--- config.mk ---
export PLATFORM = ihp-sg13g2
export DESIGN_NAME = alu_sequencer
export DESIGN_NICKNAME = d
export VERILOG_FILES = /design/src/rtl/alu_sequencer_pkg.sv /design/src/rtl/alu_sequencer_decode.sv /design/src/rtl/alu_sequencer.sv
export SDC_FILE = /design/constraint.sdc
export NUM_CORES = 1
export LEC_CHECK = 0
export BUFFER_PORTS_ARGS = -buffer_cell sg13g2_buf_4
export CAP_MARGIN = 15
export CORE_UTILIZATION = 57
export CTS_CLUSTER_DIAMETER = 60
export DETAILED_ROUTE_END_ITERATION = 10
export GPL_ROUTABILITY_DRIVEN = 0
export PLACE_DENSITY = 0.86
export SYNTH_ARGS = -nofsm -noshare
export SYNTH_HDL_FRONTEND = slang
export SYNTH_SLANG_ARGS = --single-unit
--- constraint.sdc ---
create_clock -name clk -period 2.4 [get_ports clk]
set_input_delay 0.6 -clock clk [delete_from_list [all_inputs] [get_ports clk]]
set_output_delay 0.6 -clock clk [all_outputs]
set_load 0.01 [all_outputs]
--- src/rtl/alu_sequencer_pkg.sv ---
// Shared constants for the ALU issue sequencer: ALU op codes, MIPS opcode/funct
// values and the FSM state encoding.
package alu_sequencer_pkg;

   localparam logic [3:0] OP_ADD   = 4'd0;
   localparam logic [3:0] OP_SUB   = 4'd1;
   localparam logic [3:0] OP_OR    = 4'd2;
   localparam logic [3:0] OP_AND   = 4'd3;
   localparam logic [3:0] OP_NOR   = 4'd4;
   localparam logic [3:0] OP_SLT   = 4'd5;
   localparam logic [3:0] OP_SLTEQ = 4'd6;
   localparam logic [3:0] OP_EQ    = 4'd7;
   localparam logic [3:0] OP_SLL   = 4'd8;
   localparam logic [3:0] OP_SRL   = 4'd9;
   localparam logic [3:0] OP_NEQ   = 4'd10;
   localparam logic [3:0] OP_GT    = 4'd11;
   localparam logic [3:0] OP_GTEQ  = 4'd12;

   localparam logic [5:0] OPC_RTYPE = 6'h00;
   localparam logic [5:0] OPC_ADDI  = 6'h08;
   localparam logic [5:0] OPC_SLTI  = 6'h0A;
   localparam logic [5:0] OPC_ANDI  = 6'h0C;
   localparam logic [5:0] OPC_ORI   = 6'h0D;

   localparam logic [5:0] FN_SLL   = 6'h00;
   localparam logic [5:0] FN_SRL   = 6'h02;
   localparam logic [5:0] FN_ADD   = 6'h20;
   localparam logic [5:0] FN_ADDU  = 6'h21;
   localparam logic [5:0] FN_SUB   = 6'h22;
   localparam logic [5:0] FN_SUBU  = 6'h23;
   localparam logic [5:0] FN_AND   = 6'h24;
   localparam logic [5:0] FN_OR    = 6'h25;
   localparam logic [5:0] FN_NOR   = 6'h27;
   localparam logic [5:0] FN_SLT   = 6'h2A;
   localparam logic [5:0] FN_SLTEQ = 6'h30;
   localparam logic [5:0] FN_EQ    = 6'h31;
   localparam logic [5:0] FN_NEQ   = 6'h32;
   localparam logic [5:0] FN_GT    = 6'h33;
   localparam logic [5:0] FN_GTEQ  = 6'h34;

   typedef enum logic [2:0] {
      ST_IDLE   = 3'd0,
      ST_DECODE = 3'd1,
      ST_READ   = 3'd2,
      ST_EXEC   = 3'd3,
      ST_WB     = 3'd4
   } state_t;

endpackage

--- src/rtl/alu_sequencer_decode.sv ---
// Combinational instruction decoder: MIPS word -> ALU op, destination register,
// immediate selection/extension, shift amount and an illegal flag.
module alu_sequencer_decode
   import alu_sequencer_pkg::*;
#(
   parameter int EXT_OPS = 1
) (
   input  logic [31:0] instr,
   output logic [3:0]  alu_op,
   output logic [4:0]  dest,
   output logic        imm_sel,
   output logic        sext,
   output logic [4:0]  shamt,
   output logic        illegal
);

   logic [5:0] opcode;
   logic [5:0] funct;
   logic       ext_en;

   assign opcode = instr[31:26];
   assign funct  = instr[5:0];
   assign ext_en = (EXT_OPS != 0);

   // Decode table; illegal words leave alu_op at add (0) so the ALU sees a benign op.
   always_comb begin
      alu_op  = OP_ADD;
      dest    = 5'd0;
      imm_sel = 1'b0;
      sext    = 1'b0;
      shamt   = 5'd0;
      illegal = 1'b0;
      case (opcode)
         OPC_RTYPE: begin
            dest = instr[15:11];
            case (funct)
               FN_ADD, FN_ADDU: alu_op = OP_ADD;
               FN_SUB, FN_SUBU: alu_op = OP_SUB;
               FN_AND:          alu_op = OP_AND;
               FN_OR:           alu_op = OP_OR;
               FN_NOR:          alu_op = OP_NOR;
               FN_SLT:          alu_op = OP_SLT;
               FN_SLL: begin
                  alu_op = OP_SLL;
                  shamt  = instr[10:6];
               end
               FN_SRL: begin
                  alu_op = OP_SRL;
                  shamt  = instr[10:6];
               end
               FN_SLTEQ: if (ext_en) alu_op = OP_SLTEQ; else illegal = 1'b1;
               FN_EQ:    if (ext_en) alu_op = OP_EQ;    else illegal = 1'b1;
               FN_NEQ:   if (ext_en) alu_op = OP_NEQ;   else illegal = 1'b1;
               FN_GT:    if (ext_en) alu_op = OP_GT;    else illegal = 1'b1;
               FN_GTEQ:  if (ext_en) alu_op = OP_GTEQ;  else illegal = 1'b1;
               default:  illegal = 1'b1;
            endcase
         end
         OPC_ADDI: begin
            alu_op  = OP_ADD;
            dest    = instr[20:16];
            imm_sel = 1'b1;
            sext    = 1'b1;
         end
         OPC_SLTI: begin
            alu_op  = OP_SLT;
            dest    = instr[20:16];
            imm_sel = 1'b1;
            sext    = 1'b1;
         end
         OPC_ANDI: begin
            alu_op  = OP_AND;
            dest    = instr[20:16];
            imm_sel = 1'b1;
         end
         OPC_ORI: begin
            alu_op  = OP_OR;
            dest    = instr[20:16];
            imm_sel = 1'b1;
         end
         default: illegal = 1'b1;
      endcase
      if (illegal) begin
         alu_op = OP_ADD;
         shamt  = 5'd0;
      end
   end

endmodule

--- src/rtl/alu_sequencer.sv ---
// Multi-cycle issue controller in front of the 32-bit ALU and register file:
// IDLE -> DECODE -> READ -> EXEC -> WB, one instruction at a time.
module alu_sequencer
   import alu_sequencer_pkg::*;
#(
   parameter int DATA_W  = 32,
   parameter int RA_W    = 5,
   parameter int EXT_OPS = 1
) (
   input  logic              clk,
   input  logic              rst_n,
   input  logic              in_valid,
   input  logic [31:0]       in_instr,
   output logic              in_ready,
   output logic [RA_W-1:0]   rf_rs_addr,
   output logic [RA_W-1:0]   rf_rt_addr,
   input  logic [DATA_W-1:0] rf_rs_data,
   input  logic [DATA_W-1:0] rf_rt_data,
   output logic [DATA_W-1:0] alu_a,
   output logic [DATA_W-1:0] alu_b,
   output logic [3:0]        alu_op,
   output logic [4:0]        alu_shamt,
   input  logic [DATA_W-1:0] alu_out,
   input  logic              alu_cout,
   output logic              rf_we,
   output logic [RA_W-1:0]   rf_wa,
   output logic [DATA_W-1:0] rf_wd,
   output logic              done,
   output logic              illegal,
   output logic              carry_flag
);

   state_t            state_q, state_d;
   logic [31:0]       instr_q, instr_d;
   logic              in_ready_q, in_ready_d;
   logic [RA_W-1:0]   rs_addr_q, rs_addr_d, rt_addr_q, rt_addr_d;
   logic [3:0]        dec_op_q, dec_op_d;
   logic [4:0]        dec_dest_q, dec_dest_d;
   logic [DATA_W-1:0] dec_imm_q, dec_imm_d;
   logic              dec_imm_sel_q, dec_imm_sel_d;
   logic [4:0]        dec_shamt_q, dec_shamt_d;
   logic              dec_ill_q, dec_ill_d;
   logic [DATA_W-1:0] alu_a_q, alu_a_d, alu_b_q, alu_b_d;
   logic [3:0]        alu_op_q, alu_op_d;
   logic [4:0]        alu_shamt_q, alu_shamt_d;
   logic              rf_we_q, rf_we_d;
   logic [RA_W-1:0]   rf_wa_q, rf_wa_d;
   logic [DATA_W-1:0] rf_wd_q, rf_wd_d;
   logic              done_q, done_d;
   logic              illegal_q, illegal_d;
   logic              carry_q, carry_d;

   logic [3:0]        w_op;
   logic [4:0]        w_dest;
   logic              w_imm_sel, w_sext, w_ill;
   logic [4:0]        w_shamt;
   logic              accept;

   alu_sequencer_decode #(.EXT_OPS(EXT_OPS)) u_decode (
      .instr   (instr_q),
      .alu_op  (w_op),
      .dest    (w_dest),
      .imm_sel (w_imm_sel),
      .sext    (w_sext),
      .shamt   (w_shamt),
      .illegal (w_ill)
   );

   assign accept = in_valid && in_ready_q;

   // Next-state and datapath register inputs; strobes default low every cycle.
   always_comb begin
      state_d       = state_q;
      instr_d       = instr_q;
      rs_addr_d     = rs_addr_q;
      rt_addr_d     = rt_addr_q;
      dec_op_d      = dec_op_q;
      dec_dest_d    = dec_dest_q;
      dec_imm_d     = dec_imm_q;
      dec_imm_sel_d = dec_imm_sel_q;
      dec_shamt_d   = dec_shamt_q;
      dec_ill_d     = dec_ill_q;
      alu_a_d       = alu_a_q;
      alu_b_d       = alu_b_q;
      alu_op_d      = alu_op_q;
      alu_shamt_d   = alu_shamt_q;
      rf_wa_d       = rf_wa_q;
      rf_wd_d       = rf_wd_q;
      carry_d       = carry_q;
      rf_we_d       = 1'b0;
      done_d        = 1'b0;
      illegal_d     = 1'b0;
      case (state_q)
         ST_IDLE: begin
            if (accept) begin
               instr_d   = in_instr;
               // Addresses go out during DECODE so read data is ready in READ.
               rs_addr_d = RA_W'(in_instr[25:21]);
               rt_addr_d = RA_W'(in_instr[20:16]);
               state_d   = ST_DECODE;
            end
         end
         ST_DECODE: begin
            dec_op_d      = w_op;
            dec_dest_d    = w_dest;
            dec_imm_d     = w_sext ? {{(DATA_W-16){instr_q[15]}}, instr_q[15:0]}
                                   : {{(DATA_W-16){1'b0}}, instr_q[15:0]};
            dec_imm_sel_d = w_imm_sel;
            dec_shamt_d   = w_shamt;
            dec_ill_d     = w_ill;
            state_d       = ST_READ;
         end
         ST_READ: begin
            alu_a_d     = rf_rs_data;
            alu_b_d     = dec_imm_sel_q ? dec_imm_q : rf_rt_data;
            alu_op_d    = dec_op_q;
            alu_shamt_d = dec_shamt_q;
            state_d     = ST_EXEC;
         end
         ST_EXEC: begin
            rf_wd_d   = alu_out;
            rf_wa_d   = RA_W'(dec_dest_q);
            rf_we_d   = !dec_ill_q && (dec_dest_q != 5'd0);
            done_d    = 1'b1;
            illegal_d = dec_ill_q;
            if (!dec_ill_q && dec_op_q == OP_ADD) carry_d = alu_cout;
            state_d   = ST_WB;
         end
         ST_WB:   state_d = ST_IDLE;
         default: state_d = ST_IDLE;
      endcase
      in_ready_d = (state_d == ST_IDLE);
   end

   // State and output registers; reset clears everything, aborting any instruction.
   always_ff @(posedge clk) begin
      if (!rst_n) begin
         state_q       <= ST_IDLE;
         instr_q       <= '0;
         in_ready_q    <= 1'b0;
         rs_addr_q     <= '0;
         rt_addr_q     <= '0;
         dec_op_q      <= '0;
         dec_dest_q    <= '0;
         dec_imm_q     <= '0;
         dec_imm_sel_q <= 1'b0;
         dec_shamt_q   <= '0;
         dec_ill_q     <= 1'b0;
         alu_a_q       <= '0;
         alu_b_q       <= '0;
         alu_op_q      <= '0;
         alu_shamt_q   <= '0;
         rf_we_q       <= 1'b0;
         rf_wa_q       <= '0;
         rf_wd_q       <= '0;
         done_q        <= 1'b0;
         illegal_q     <= 1'b0;
         carry_q       <= 1'b0;
      end else begin
         state_q       <= state_d;
         instr_q       <= instr_d;
         in_ready_q    <= in_ready_d;
         rs_addr_q     <= rs_addr_d;
         rt_addr_q     <= rt_addr_d;
         dec_op_q      <= dec_op_d;
         dec_dest_q    <= dec_dest_d;
         dec_imm_q     <= dec_imm_d;
         dec_imm_sel_q <= dec_imm_sel_d;
         dec_shamt_q   <= dec_shamt_d;
         dec_ill_q     <= dec_ill_d;
         alu_a_q       <= alu_a_d;
         alu_b_q       <= alu_b_d;
         alu_op_q      <= alu_op_d;
         alu_shamt_q   <= alu_shamt_d;
         rf_we_q       <= rf_we_d;
         rf_wa_q       <= rf_wa_d;
         rf_wd_q       <= rf_wd_d;
         done_q        <= done_d;
         illegal_q     <= illegal_d;
         carry_q       <= carry_d;
      end
   end

   assign in_ready   = in_ready_q;
   assign rf_rs_addr = rs_addr_q;
   assign rf_rt_addr = rt_addr_q;
   assign alu_a      = alu_a_q;
   assign alu_b      = alu_b_q;
   assign alu_op     = alu_op_q;
   assign alu_shamt  = alu_shamt_q;
   assign rf_we      = rf_we_q;
   assign rf_wa      = rf_wa_q;
   assign rf_wd      = rf_wd_q;
   assign done       = done_q;
   assign illegal    = illegal_q;
   assign carry_flag = carry_q;

endmodule

* Word level (Yosys, flattened, before mapping)
Index checks and enable logic that the tools add are counted.
** Storage, ports and cells
- Flip-flop bits (word level) :: 208
- Input port bits :: 132
- Output and inout port bits :: 125
- Logic and storage cells :: 76
** Cells by class
- Eq/ne operators :: 21
- Multiplexer cells :: 16
- Reductions and logical operators :: 18
** Operators with widths (count)
- 6-bit equality test (second input constant) :: 13
- 32-bit 2-to-1 mux :: 2
- 4-bit one-hot mux with 12 select lines :: 1
- 6-bit by 4-bit equality test with 1-bit output (second input constant) :: 4
- 4-bit one-hot mux with 4 select lines :: 1
- 5-bit 2-to-1 mux :: 3
- 15-bit OR reduction :: 1
- 6-bit zero test :: 2
- 3-bit one-hot mux with 4 select lines :: 1
- 5-bit one-hot mux with 2 select lines :: 1
- 3-bit by 2-bit equality test with 1-bit output (second input constant) :: 2
- 6-bit by 2-bit equality test with 1-bit output (second input constant) :: 1
- 3-bit zero test :: 2
- 2-bit AND reduction :: 3
- 2-bit OR reduction :: 3
- 5-bit nonzero test :: 1
- 4-bit zero test :: 1
- 1-bit 2-to-1 mux :: 4
- 4-bit 2-to-1 mux :: 1
- 4-bit OR reduction :: 1
- 3-bit by 1-bit equality test with 1-bit output (second input constant) :: 1
- 1-bit logical AND :: 3
- 3-bit 2-to-1 mux :: 1
- 1-bit one-hot mux with 2 select lines :: 1
- 1-bit zero test :: 1

* Logic depth before layout (Yosys ltp)
Gate-level depths: netlist of run 1.
- Word-level depth :: 5
- Gate-level depth with buffers :: 7
- Depth with buffers taken out :: 5

* Hierarchy
Synthesis of run 1 repeated with hierarchy kept, for this count alone.
** Second synthesis, totals
- Cell total of the unflattened synthesis :: 944
- Area, all modules :: 16445.5 um^2
** Modules (own cells, without submodules)
- alu_sequencer :: times used 1, cells an instance 873, area an instance 15765.3 um^2, seq. area each 8916.0 um^2
- alu_sequencer_decode :: times used 1, cells an instance 71, area an instance 680.1 um^2, seq. area each 0.0 um^2

* Worst setup path before layout of run 1
OpenSTA, ideal clock, no wires.
- Kind :: input port to flip-flop
- Start point :: in in_valid
- End point :: reg instr_q[10]
- Setup time :: 0.126 ns
- Data arrival time :: 1.139 ns
- Required time :: 2.274 ns
- Path slack :: 1.134 ns
- Stages on the path :: 6
- Buffers on the path :: 3
- Cells stage by stage :: and4_1 buf_1 buf_4 buf_2 nand2_1 a21oi_1
** Between the ends
- Word-level cells in the longest chain between the ends :: 2
** Ends and longest elaborated chain
- start, declared :: line alu_sequencer.sv:12 : input logic in_valid,
- 1-bit logical AND :: line alu_sequencer.sv:69 : assign accept = in_valid && in_ready_q;
- 2-bit AND reduction (no source line)
- end signal, assigned :: line alu_sequencer.sv:161 : instr_q <= instr_d;
- end, declared :: line alu_sequencer.sv:34 : logic [31:0] instr_q, instr_d;
No other way between the ends.
A chain may end at the register's enable or synchronous reset.

* Worst setup path after layout of run 1
- Start point :: reg state_q[2]
- End point :: reg alu_b_q[25] (netlist: alu_b[25])
** Between the ends
- Word-level cells in the longest chain between the ends :: 1
** Ends and longest elaborated chain
- start, declared :: line alu_sequencer.sv:33 : state_t state_q, state_d;
- start signal, assigned :: line alu_sequencer.sv:160 : state_q <= state_d;
- 3-bit by 2-bit equality test with 1-bit output :: line alu_sequencer.sv:93 : case (state_q)
- end signal, assigned :: line alu_sequencer.sv:172 : alu_b_q <= alu_b_d;
- end, declared :: line alu_sequencer.sv:43 : logic [DATA_W-1:0] alu_a_q, alu_a_d, alu_b_q, alu_b_d;
No other way between the ends.

==> run summary, run 1 <==
The initial antenna violation count came out at 0. The highest clock rate is 685 MHz. The post-route worst setup slack is 0.939 ns. The largest total area in the synthesized netlist belongs to sg13g2_dfrbpq_1. By instance count, the cell type seen most on the critical path is sg13g2_buf_1. The post-detailed-route via-to-cell ratio is 5.32. The setup slack at placement came out at 0.808 ns. The post-route DRC violation count came out at 0. The amount of wire on Metal3 after detailed routing is 14800 microns. The endpoint class of the critical path is a register. The final reports fail on max-fanout violations. The main combinational cell family by area after synthesis is simple AND/OR/NAND/NOR gates.

On the critical path the largest part of the delay comes from simple AND/OR/NAND/NOR gates. The area overhead of the layout relative to synthesis is 45.0%. The maximum number of buffers from clock root to sink came out at 3. The simple-gate share of the synthesized area came out at 20.3%. The run finished, with violations left. The number of levels in the clock H-tree is 5. The path depth of the worst reg2reg path is 8. The maximum net fanout on the critical path is 8.

Buffers placed on the I/O ports in this run total 256. The required time of the worst setup path came out at 2.65 ns. For this design, the slowest cell found on the critical path is sg13g2_nand2_1.

The max capacitance violation total is 0. For this run, the register share of the synthesized area comes to 59.9%. The clock network latency to the later pin of the worst-skew pair is 0.37 ns. The final number of hold-violating endpoints is 0. The slew of the pin with the lowest slew margin came out at 0.302 ns. The total of cells resized after clock tree synthesis came out at 0. Detailed placement ended at an HPWL of 27100 microns. STA classifies the critical path startpoint as a register. The routed wire length per instance came out at 25.4 microns. The floorplan step defined a die boundary enclosing 0.0387 sq mm. In the synthesized netlist, mux cells make up 2.07% of the area. Setup repair after global routing left no endpoint under its margin. In this run, distinct cell masters in the synthesized netlist total 32. The overall via count from detail_route is 7439. The flip-flop and latch count after synthesis is 182. The number of rows created at floorplan came out at 42. The number of buffers and inverters on the critical path came out at 3. The relative slew slack is 87.9%.

The share of synthesized area in the top cell type comes to 59.9%. The minimum clock period after layout is 1.46 ns. The via count of the first global-routing pass is 7633. The total number of tap cells came out at 0.

Once placement finished, the instance area stood at 0.0200 sq mm. TritonCTS built the clock tree. The detailed-routing wirelength on Metal2 is 19300 microns. The worst hold path begins at alu_b[14].

The overall power after layout came out at 7.94 mW. The number of buffers created by CTS is 49. Clock-pin slew was measured on the worst setup and hold paths at 0.03 ns.

Global routing used 12.3% of the available tracks. Setup total negative slack on the finished layout was measured at 0 ns. The total wire length after detailed routing is 35500 microns. The mean instance size in the synthesized netlist came out at 16.9 sq um. The worst path uses 60.9% of the clock period. After routing the design area is 0.0216 sq mm. The xor and xnor area share after synthesis came out at 0.0975%. Sorting the synthesized cells by area gives the leading types as sg13g2_dfrbpq_1 (60%), sg13g2_nand2_1 (13%), sg13g2_a21oi_1 (11%). The number of top-level pins came out at 257. The startpoint identified for the worst register-to-register timing path is state_q[2]. At the end of the flow, the number of nets in the layout was 1522. In this run the remaining antenna-violating nets after routing total 0. The setup check on the worst reg-to-reg path leaves a slack of 0.94 ns.

The max-fanout violation count came out at 1. The type of the worst setup path is reg -> reg. In this run the horizontal extent of the chip is 197 microns.

The number of antenna diodes came out at 0. For hold timing, the worst endpoint is alu_b[14]. The largest incremental delay on the critical path is 0.27 ns. The max-slew violation count is 0.

The data arrival time of the critical path is 1.71 ns. The pre-antenna-repair detailed-routing pass consisted of 4 iterations. The first routing iteration left 497 violations. The global route total overflow came out at 0. The ratio of total power to cell area came out at 368 mW/mm^2. The tightest min-delay check is of the reg -> reg type. The core region is 0.0256 sq mm. The worst hold slack across all endpoints is 0.296 ns.

The first global-routing pass estimated 54300 microns of wire. Traced cell by cell, the critical path runs through nor2_1, nand2_1, buf_1, buf_1, buf_1, a21oi_1, a21oi_1, nor2_1. The hold-critical path depth is 2.

The worst-case IR drop observed on VDD is 8330 uV. The number of buffers added for setup after CTS is 0. The area of the mapped netlist is 0.0149 sq mm.

The number of buffers added to fix hold violations after cts is 0. In the post-synthesis netlist, the cell with the most instances is sg13g2_nand2_1. The number of standard cells after synthesis came out at 883. The clock tree skew after final layout is 0.00437 ns. The compound-gate portion of the synthesized area is 13.2%.

The sum of Metal4 wire segment lengths after detailed routing came out at 1300 microns. The standby leakage power is 430 nW. Setup violations remaining at the end of the flow were counted as 0. By count the netlist is led by sg13g2_nand2_1 (262), sg13g2_a21oi_1 (185), sg13g2_dfrbpq_1 (182). Entering global routing, the biggest net connects 17 pins. Clock tree synthesis found a total of 182 sinks. For this run, the leading register cell type out of synthesis is sg13g2_dfrbpq_1. CTS placed an instance of sg13g2_buf_8 at the clock tree root. The die span in y is 197 microns.

The share of post-route cells with drive strength above 1 is 22.2%. The end of the worst register-to-register path is alu_b[25]. The initial utilization of the core area, before any placement, comes to 58.1%.

For this run, the number of Yosys warnings is 1.
## per-layer routing
| layer | up-vias | share of wire, % | global-route usage (%) |
|---|---|---|---|
| Metal1 | 3899 | - | - |
| Metal2 | 3361 | 54 | 32.7 |
| Metal3 | 179 | 42 | 17.8 |
| Metal4 | 0 | 3.7 | 0.447 |
| Metal5 | - | 0 | 0 |
## flip-flops by register name (all words and copies together) (netlist names)
name,count
state_q,3
rf_wd,32
dec_op_q,4
carry_flag,1
in_ready,1
alu_op,4
dec_imm_q,17
dec_imm_sel_q,1
instr_q,32
dec_ill_q,1
rf_we,1
dec_dest_q,5
alu_a,32
rf_wa,5
illegal,1
alu_b,32
alu_shamt,5
dec_shamt_q,5
## where the power goes
| part | switching (mW) | internal [mW] |
|---|---|---|
| Combinational | 0.324 | 0.311 |
| Sequential | 0.0595 | 4.27 |
| Clock | 0.978 | 1.99 |
| Total | 1.36 | 6.57 |
## cell type report
| type | count | area [sq um] |
|---|---|---|
| inverter | 6 | 32.7 |
| tie | 182 | 1320 |
| fill | 937 | 4020 |
| clock inverter | 10 | 54.4 |
| clock buffer | 49 | 1500 |
| multi-input combinational | 615 | 5310 |
| timing repair buffer | 354 | 4450 |
| sequential | 182 | 8920 |
## cell usage in the layout, fill, tap and decap left out, drive strengths merged
| master | instances |
|---|---|
| buf | 403 |
| nand2 | 262 |
| a21oi | 186 |
| dfrbpq | 182 |
| tiehi | 182 |
| nand2b | 52 |
| nor2 | 36 |
| mux2 | 17 |
| inv | 16 |
| a22oi | 14 |
| and2 | 7 |
| nor2b | 6 |
| o21ai | 5 |
| nor4 | 5 |
| nand3 | 4 |
| nor3 | 4 |
| a21o | 3 |
| nand4 | 3 |
| a221oi | 3 |
| or2 | 2 |
| and4 | 2 |
| or3 | 1 |
| or4 | 1 |
| and3 | 1 |
| xnor2 | 1 |
## worst max-delay path by stage
stage          slack (ns)  cells after the start          end       start
3_5_place_dp         0.81                      7   instr_q[1]    in_valid
3_3_place_gp         0.87                      7   instr_q[0]    in_valid
4_1_cts              0.95                      8    alu_b[26]  state_q[2]
5_1_grt              0.79                      8    alu_b[25]  state_q[2]
6_report             0.94                      8    alu_b[25]  state_q[2]
2_1_floorplan        1.13                      6  instr_q[10]    in_valid
## worst register-to-register path, stage delays in order, from the launching register on
cell and delay [ns]:
sg13g2_dfrbpq_1 0.21, sg13g2_nor2_1 0.18, sg13g2_nand2_1 0.27, sg13g2_buf_1 0.19
sg13g2_buf_1 0.13, sg13g2_buf_1 0.14, sg13g2_a21oi_1 0.10, sg13g2_a21oi_1 0.06
sg13g2_nor2_1 0.05
## metrics by stage
| stage | utilization (%) | std cells |
|---|---|---|
| after floorplan | - | 1064 |
| after global placement | 78.2 | 1339 |
| after detailed placement | 78.2 | 1339 |
| after CTS | 84.3 | 1398 |
| after global routing | 84.3 | 1398 |
| final | 84.3 | 1398 |
## logic make-up (layout without fill, tap and decap cells)
family | Yosys count | count (layout)
AND/OR/NAND/NOR | 386 | 386
other | 1 | 182
flip-flops | 182 | 182
multiplexers | 17 | 17
buffers and inverters | 85 | 419
AO/OA/AOI/OAI | 211 | 211
XOR/XNOR | 1 | 1
No activity file was read; power rests on OpenSTA's default activity.
==> run 2: changes to the inputs <==
Settings changed: CORE_UTILIZATION 57 to 48, PLACE_DENSITY 0.86 to 0.77.
Clock period 2.4 ns to 1.2 ns, I/O delays scaled along.
==> run 2 against run 1 <==
The flow still finishes with violations (max-fanout violations). Worst setup slack lost 0.86 ns. Sequential share of layout area decreased by 0.66 points. Fmax rose by 31%. Die area up 15%. Clock-buffer cell count is the same. Combinational power is 110% higher. Clock power is 98% higher. Worst hold slack got worse by 0.20 ns. Non-clock buffer count grew 20.
==> run summary, run 2 (synthesis gave the netlist of run 1 again) <==
The worst voltage drop across the vdd grid is 36200 uV. The final layout contains routed wiring with a total length of 33900 microns. The overall via count from detail_route came out at 7338. After the last flow step, the layout net total stands at 1542. The global routing usage summed across all routing layers is 10.2%. The post-route DRC violation count came out at 0. The detailed placer's ending HPWL came out at 27400 microns. STA classifies the critical path endpoint as a register. The number of rows created at floorplan is 46.

The first detailed-routing pass ran for 4 iterations. Once routing completed, OpenROAD measured the worst setup slack at 0.0819 ns. The standby leakage power came out at 705 nW. The number of buffers added on ports came out at 256. The floorplan step defined a core boundary enclosing 0.0305 sq mm.

The core utilization of the finished layout came out at 71.8%. The maximum net fanout on the critical path is 8. The library cell used most frequently in the layout, excluding fill and tap cells, is sg13g2_buf_4. From synthesis to final layout, the design area changed by 47.3%. For the worst setup path, the data required time is 1.44 ns. The setup slack at placement is 0.0477 ns.

The maximum number of pins on one net before global-route repair is 17. The tightest min-delay check is of the in -> reg type. The slew of the pin with the lowest slew margin came out at 0.224 ns.

The initial antenna violation count is 0. In this run the number of H-tree levels came out at 5. The final period utilization came out at 93.2%. The number of standard cells in the final layout excluding fillers is 1418. The number of buffers and inverters on the critical path is 3. Final hold analysis gives a worst-case slack of 0.0942 ns. The die footprint came out at 0.0446 sq mm. The run finished, with violations left.

STA puts the critical path data arrival time at 1.36 ns. For this design the top-level I/O count stands at 257. The top cell types in the final layout, fill and taps aside, are sg13g2_buf_4 (262), sg13g2_nand2_1 (261), sg13g2_a21oi_1 (185). The highest clock rate came out at 894 MHz. The max-slew violation count came out at 0. Using the TritonRoute via totals, the vias-per-cell ratio works out to 5.17. The critical path is of the reg -> reg type.

The clock network latency to the later pin of the worst-skew pair came out at 0.37 ns. 0 antenna diodes ended up in the layout. The total of endpoints with negative setup slack in the final report is 0. The max-fanout violation count came out at 1. The die span in y is 211 microns. The clock transition at the register clock pins on the worst setup and hold paths after CTS is 0.03 ns. The kind of cell with the highest combined delay along the critical path is buffers and inverters. The ratio of total power to cell area came out at 724 mW/mm^2. After detailed routing, the average wire length per cell comes to 23.9 microns.

The worst pin sits at a relative slew slack of 91.1%. The master of the slowest instance on the critical path is sg13g2_dfrbpq_1. Between clock sinks in the finished design, the worst skew comes to 0.00362 ns.

TritonCTS built the clock tree. The maximum number of buffers from clock root to sink came out at 3. In this run the clock root is driven by a sg13g2_buf_8.

The share of post-route cells with drive strength above 1 is 25.2%. The total overflow left after global routing is 0. The number of cells in the design after placement is 1356.

For this design, the sink count on the clock tree is 182. The detail route stage leaves a number of antenna-violating nets equal to 0. The effective utilization at floorplan is 48.7%. The detailed router's first-iteration violation count came out at 287. The global-route wire length before repair is 52400 microns. The max capacitance violation total came out at 0. The width of the die came out at 211 microns.

Walking the worst path, the cells encountered are nor2b_2, nand2_1, buf_1, buf_2, buf_2, nand2_1, a21oi_1. The flow inserted 0 tap cells. The smallest clock period supported by the final layout is computed as 1.12 ns. The via count of the first global-routing pass came out at 7721. The number of buffers added to fix hold violations after cts came out at 0. The largest incremental delay on the critical path came out at 0.19 ns. The final number of hold-violating endpoints came to 0. The final reports fail on max-fanout violations.

In this run, CTS created clock tree buffers numbering 49. The kind of launch point of the worst setup path is a register.
[run 2: path summary, 6_finish.rpt]
path | startpoint | endpoint | slack (ns) | cells past startpoint
max | state_q[0] | rf_wd[23] | 0.08 | 7
min | rf_rs_data[18] | alu_a[18] | 0.09 | 3
max reg2reg | state_q[0] | rf_wd[23] | 0.08 | 7
min reg2reg | rf_wd[26] | rf_wd[26] | 0.29 | 2
[run 2: stage by stage]
step           total power, mW  TNS (ns)  instance area (sq um)
2_1_floorplan             9.33         0                  16200
3_3_place_gp              10.0         0                  20300
3_5_place_dp              10.0         0                  20300
4_1_cts                   15.9         0                  21900
5_1_grt                   16.4  -0.00156                  21900
6_report                  15.9         0                  21900
[run 2: report_power, final]
| part | total (mW) | internal, mW | switching [mW] |
|---|---|---|---|
| combinational | 1.32 | 0.680 | 0.639 |
| sequential | 8.66 | 8.55 | 0.114 |
| clock | 5.89 | 3.98 | 1.91 |
[run 2: repair_timing]
action | CTS | global route
setup buffers | 0 | 3
resized for setup | 0 | 8
endpoints found under the setup margin | 0 | 87
[run 2: layout make-up]
class | count | area [sq um]
Clock inverter | 10 | 54.4
Fill cell | 1421 | 8610
Clock buffer | 49 | 1500
Sequential cell | 182 | 8920
Inverter | 6 | 32.7
Tie cell | 182 | 1320
Multi-Input combinational cell | 615 | 5320
Timing Repair Buffer | 374 | 4790
[run 2: metal layers]
| metal | share of wire [%] | vias up | wire length, microns | GRT usage, % |
|---|---|---|---|---|
| Metal5 | 0.18 | - | 60 | 0 |
| Metal4 | 1.6 | 10 | 546 | 0.199 |
| Metal3 | 46 | 109 | 15500 | 16.3 |
| Metal2 | 52 | 3288 | 17800 | 25.2 |
| Metal1 | - | 3931 | - | - |
[run 2: tightest hold or removal path: stages]
cell and delay (ns):
sg13g2_buf_4 0.06, sg13g2_nand2_1 0.03, sg13g2_a21oi_1 0.05
==> run 3: changes to the inputs <==
Settings changed: PLACE_DENSITY 0.77 to 0.76.
==> run 3 against run 2 <==
The flow still finishes with violations (max-fanout violations). Design area increased by 0.17%. Register-to-register slack got worse by 0.03 ns. First-iteration DRC count rose by 1.0%. Combinational power hardly changed. Worst setup slack got worse by 0.025 ns. Critical path type unchanged. Critical endpoint is now dec_shamt_q[3].
==> run summary, run 3 (synthesis gave the netlist of run 1 again) <==
The total of endpoints with negative setup slack in the final report came out at 0. TritonCTS built the clock tree. The number of detailed-routing iterations run before antenna repair came out at 4. The via count of the first global-routing pass came out at 7776. The run finished, with violations left. The final number of hold-violating endpoints is 0.

The total wire length after detailed routing is 33900 microns. The number of buffers created by CTS is 49. The worst-case IR drop observed on VDD is 19500 uV.

Walking the worst path, the cells encountered are nor2b_2, nand2_1, nor4_2, buf_2, a22oi_1, nor2_1. In this run, placement finished with an instance count of 1358. The first global-routing pass estimated 52600 microns of wire.

Clock skew on the completed layout was measured at 0.00452 ns. After clock tree synthesis, the clock-pin slew on the worst setup and hold paths is 0.03 ns. Cells with a size suffix above 1 make up 24.9% of the layout. The worst hold slack across all endpoints came out at 0.0970 ns. The number of standard cells in the final layout excluding fillers is 1420. The max-slew violation count came to 0. The worst setup path is launched from a register. The initial antenna violation count is 0. The cell sitting at the root of the clock tree is a sg13g2_buf_8. The number of levels in the clock H-tree is 5.

Leaving out fill and tap cells, the most frequent cell in the layout is sg13g2_nand2_1. The final period utilization is 95.3%. The critical path in this run is classified as reg -> reg. The routed wire length per instance came out at 23.8 microns. In this run the worst hold path is classified as in -> reg. The highest clock rate is 874 MHz. The slew of the pin with the lowest slew margin is 0.234 ns. The number of top-level pins is 257. The area growth from synthesis to layout is 47.6%.

In this run the core area contains 46 standard-cell rows. Measured along the x axis, the die boundary spans 211 microns. The number of antenna diodes is 0. The library cells used most frequently in the layout, excluding fill and tap cells, are sg13g2_nand2_1 (262), sg13g2_buf_4 (261), sg13g2_a21oi_1 (185).

The ratio of total power to cell area is 722 mW/mm^2. The largest incremental delay on the critical path came out at 0.21 ns. The max capacitance violation total came out at 0. The max-fanout violation count came out at 1.

The number of inserted filler cells in the final layout came out at 1410. The global routing usage summed across all routing layers is 10.2%. With fillers left out, the area of the finished cells amounts to 0.0220 sq mm. The required time of the worst setup path came out at 1.44 ns.

Detailed placement ended at an HPWL of 27400 microns. The post-route worst setup slack is 0.0565 ns. The die span in y is 211 microns. The maximum number of pins on one net before global-route repair is 17.

The detailed router's first-iteration violation count is 290. The master of the slowest instance on the critical path is sg13g2_dfrbpq_1. The number of buffers added on ports came out at 256.

The maximum net fanout on the critical path is 5. The data arrival time of the critical path is 1.39 ns. The relative slew slack is 90.7%. The CTS sink count came out at 182.

The post-detailed-route via-to-cell ratio is 5.11. On the critical path the largest part of the delay comes from simple AND/OR/NAND/NOR gates. The number of buffers and inverters on the critical path came out at 1.

The die covers 0.0446 sq mm. The routed design could run at a clock period as short as 1.14 ns. At the end of the flow, the number of nets in the layout was 1544. In this run the deepest clock path goes through 3 buffers. The later pin in the worst-skew pair is clocked with a latency of 0.37 ns.

The setup slack at placement is -0.0460 ns. After detailed routing, the number of remaining DRC violations is 0. The total number of tap cells is 0. The number of buffers added to fix hold violations after cts came out at 0. Once placement finished, the instance area stood at 0.0204 sq mm.

The core outline area came out at 0.0305 sq mm. The standby leakage power is 702 nW. The worst setup path is captured at a register. The global route total overflow is 0. The sum of negative setup slack is 0 ns.

Once the floorplan was initialized, standard cells occupied 48.7% of the core. The overall via count from detail_route came out at 7262. The checks that failed: max-fanout violations. The number of nets with antenna violations after detailed routing came out at 0.
==> run 3: cell count changes in the layout (fill, tap and decap cells not counted), sizes merged <==
cell / change
buf: +2
==> run 3: worst register-to-register path: stages, from the launching register on <==
cell and delay (ns):
sg13g2_dfrbpq_1 0.21, sg13g2_nor2b_2 0.18, sg13g2_nand2_1 0.15, sg13g2_nor4_2 0.19, sg13g2_buf_2 0.15, sg13g2_a22oi_1 0.07
sg13g2_nor2_1 0.07
==> run 3: report_power, final <==
| group | switching [mW] | total, mW | internal [mW] |
|---|---|---|---|
| Combinational | 0.641 | 1.33 | 0.688 |
| Clock | 1.89 | 5.87 | 3.98 |
| Sequential | 0.113 | 8.66 | 8.55 |
==> run 3: layer usage <==
layer,vias up,global-route usage (%),wire length (microns)
Metal5,-,0,0
Metal3,102,16.6,15500
Metal2,3226,24.9,17600
Metal1,3934,-,-
Metal4,0,0.209,759
==> run 3: worst paths after layout <==
kind / startpoint / endpoint / cells past startpoint / slack [ns]
max: state_q[0] / dec_shamt_q[3] / 6 / 0.06
min: in_instr[11] / instr_q[11] / 3 / 0.1
max reg2reg: state_q[0] / dec_shamt_q[3] / 6 / 0.06
min reg2reg: alu_b[3] / alu_b[3] / 2 / 0.29
==> run 3: area by class of cell <==
cell class	instances	area [sq um]	share of cell area [%]
flip-flops and latches	182	8920	40.6
multi-input cells	615	5330	24.2
repair buffers	376	4820	21.9
clock buffers	49	1500	6.84
tie cells	182	1320	6.01
clock inverters	10	54.4	0.248
inverters	6	32.7	0.149
==> run 3: metrics by stage <==
step                      power (mW)  utilization, %
after floorplan                 9.33               -
after global placement          10.0            66.6
after detailed placement        10.0            66.7
after CTS                       15.9            71.8
after global routing            16.3            71.9
final                           15.9            71.9
==> run 3: timing repair <==
action / 4_1_cts / 5_1_grt
resized for setup: 1 / 8
setup buffers: 1 / 2
gates cloned: 0 / 0
pin swaps: 1 / 1
hold endpoints to repair: 0 / 0
setup endpoints to repair: 8 / 40
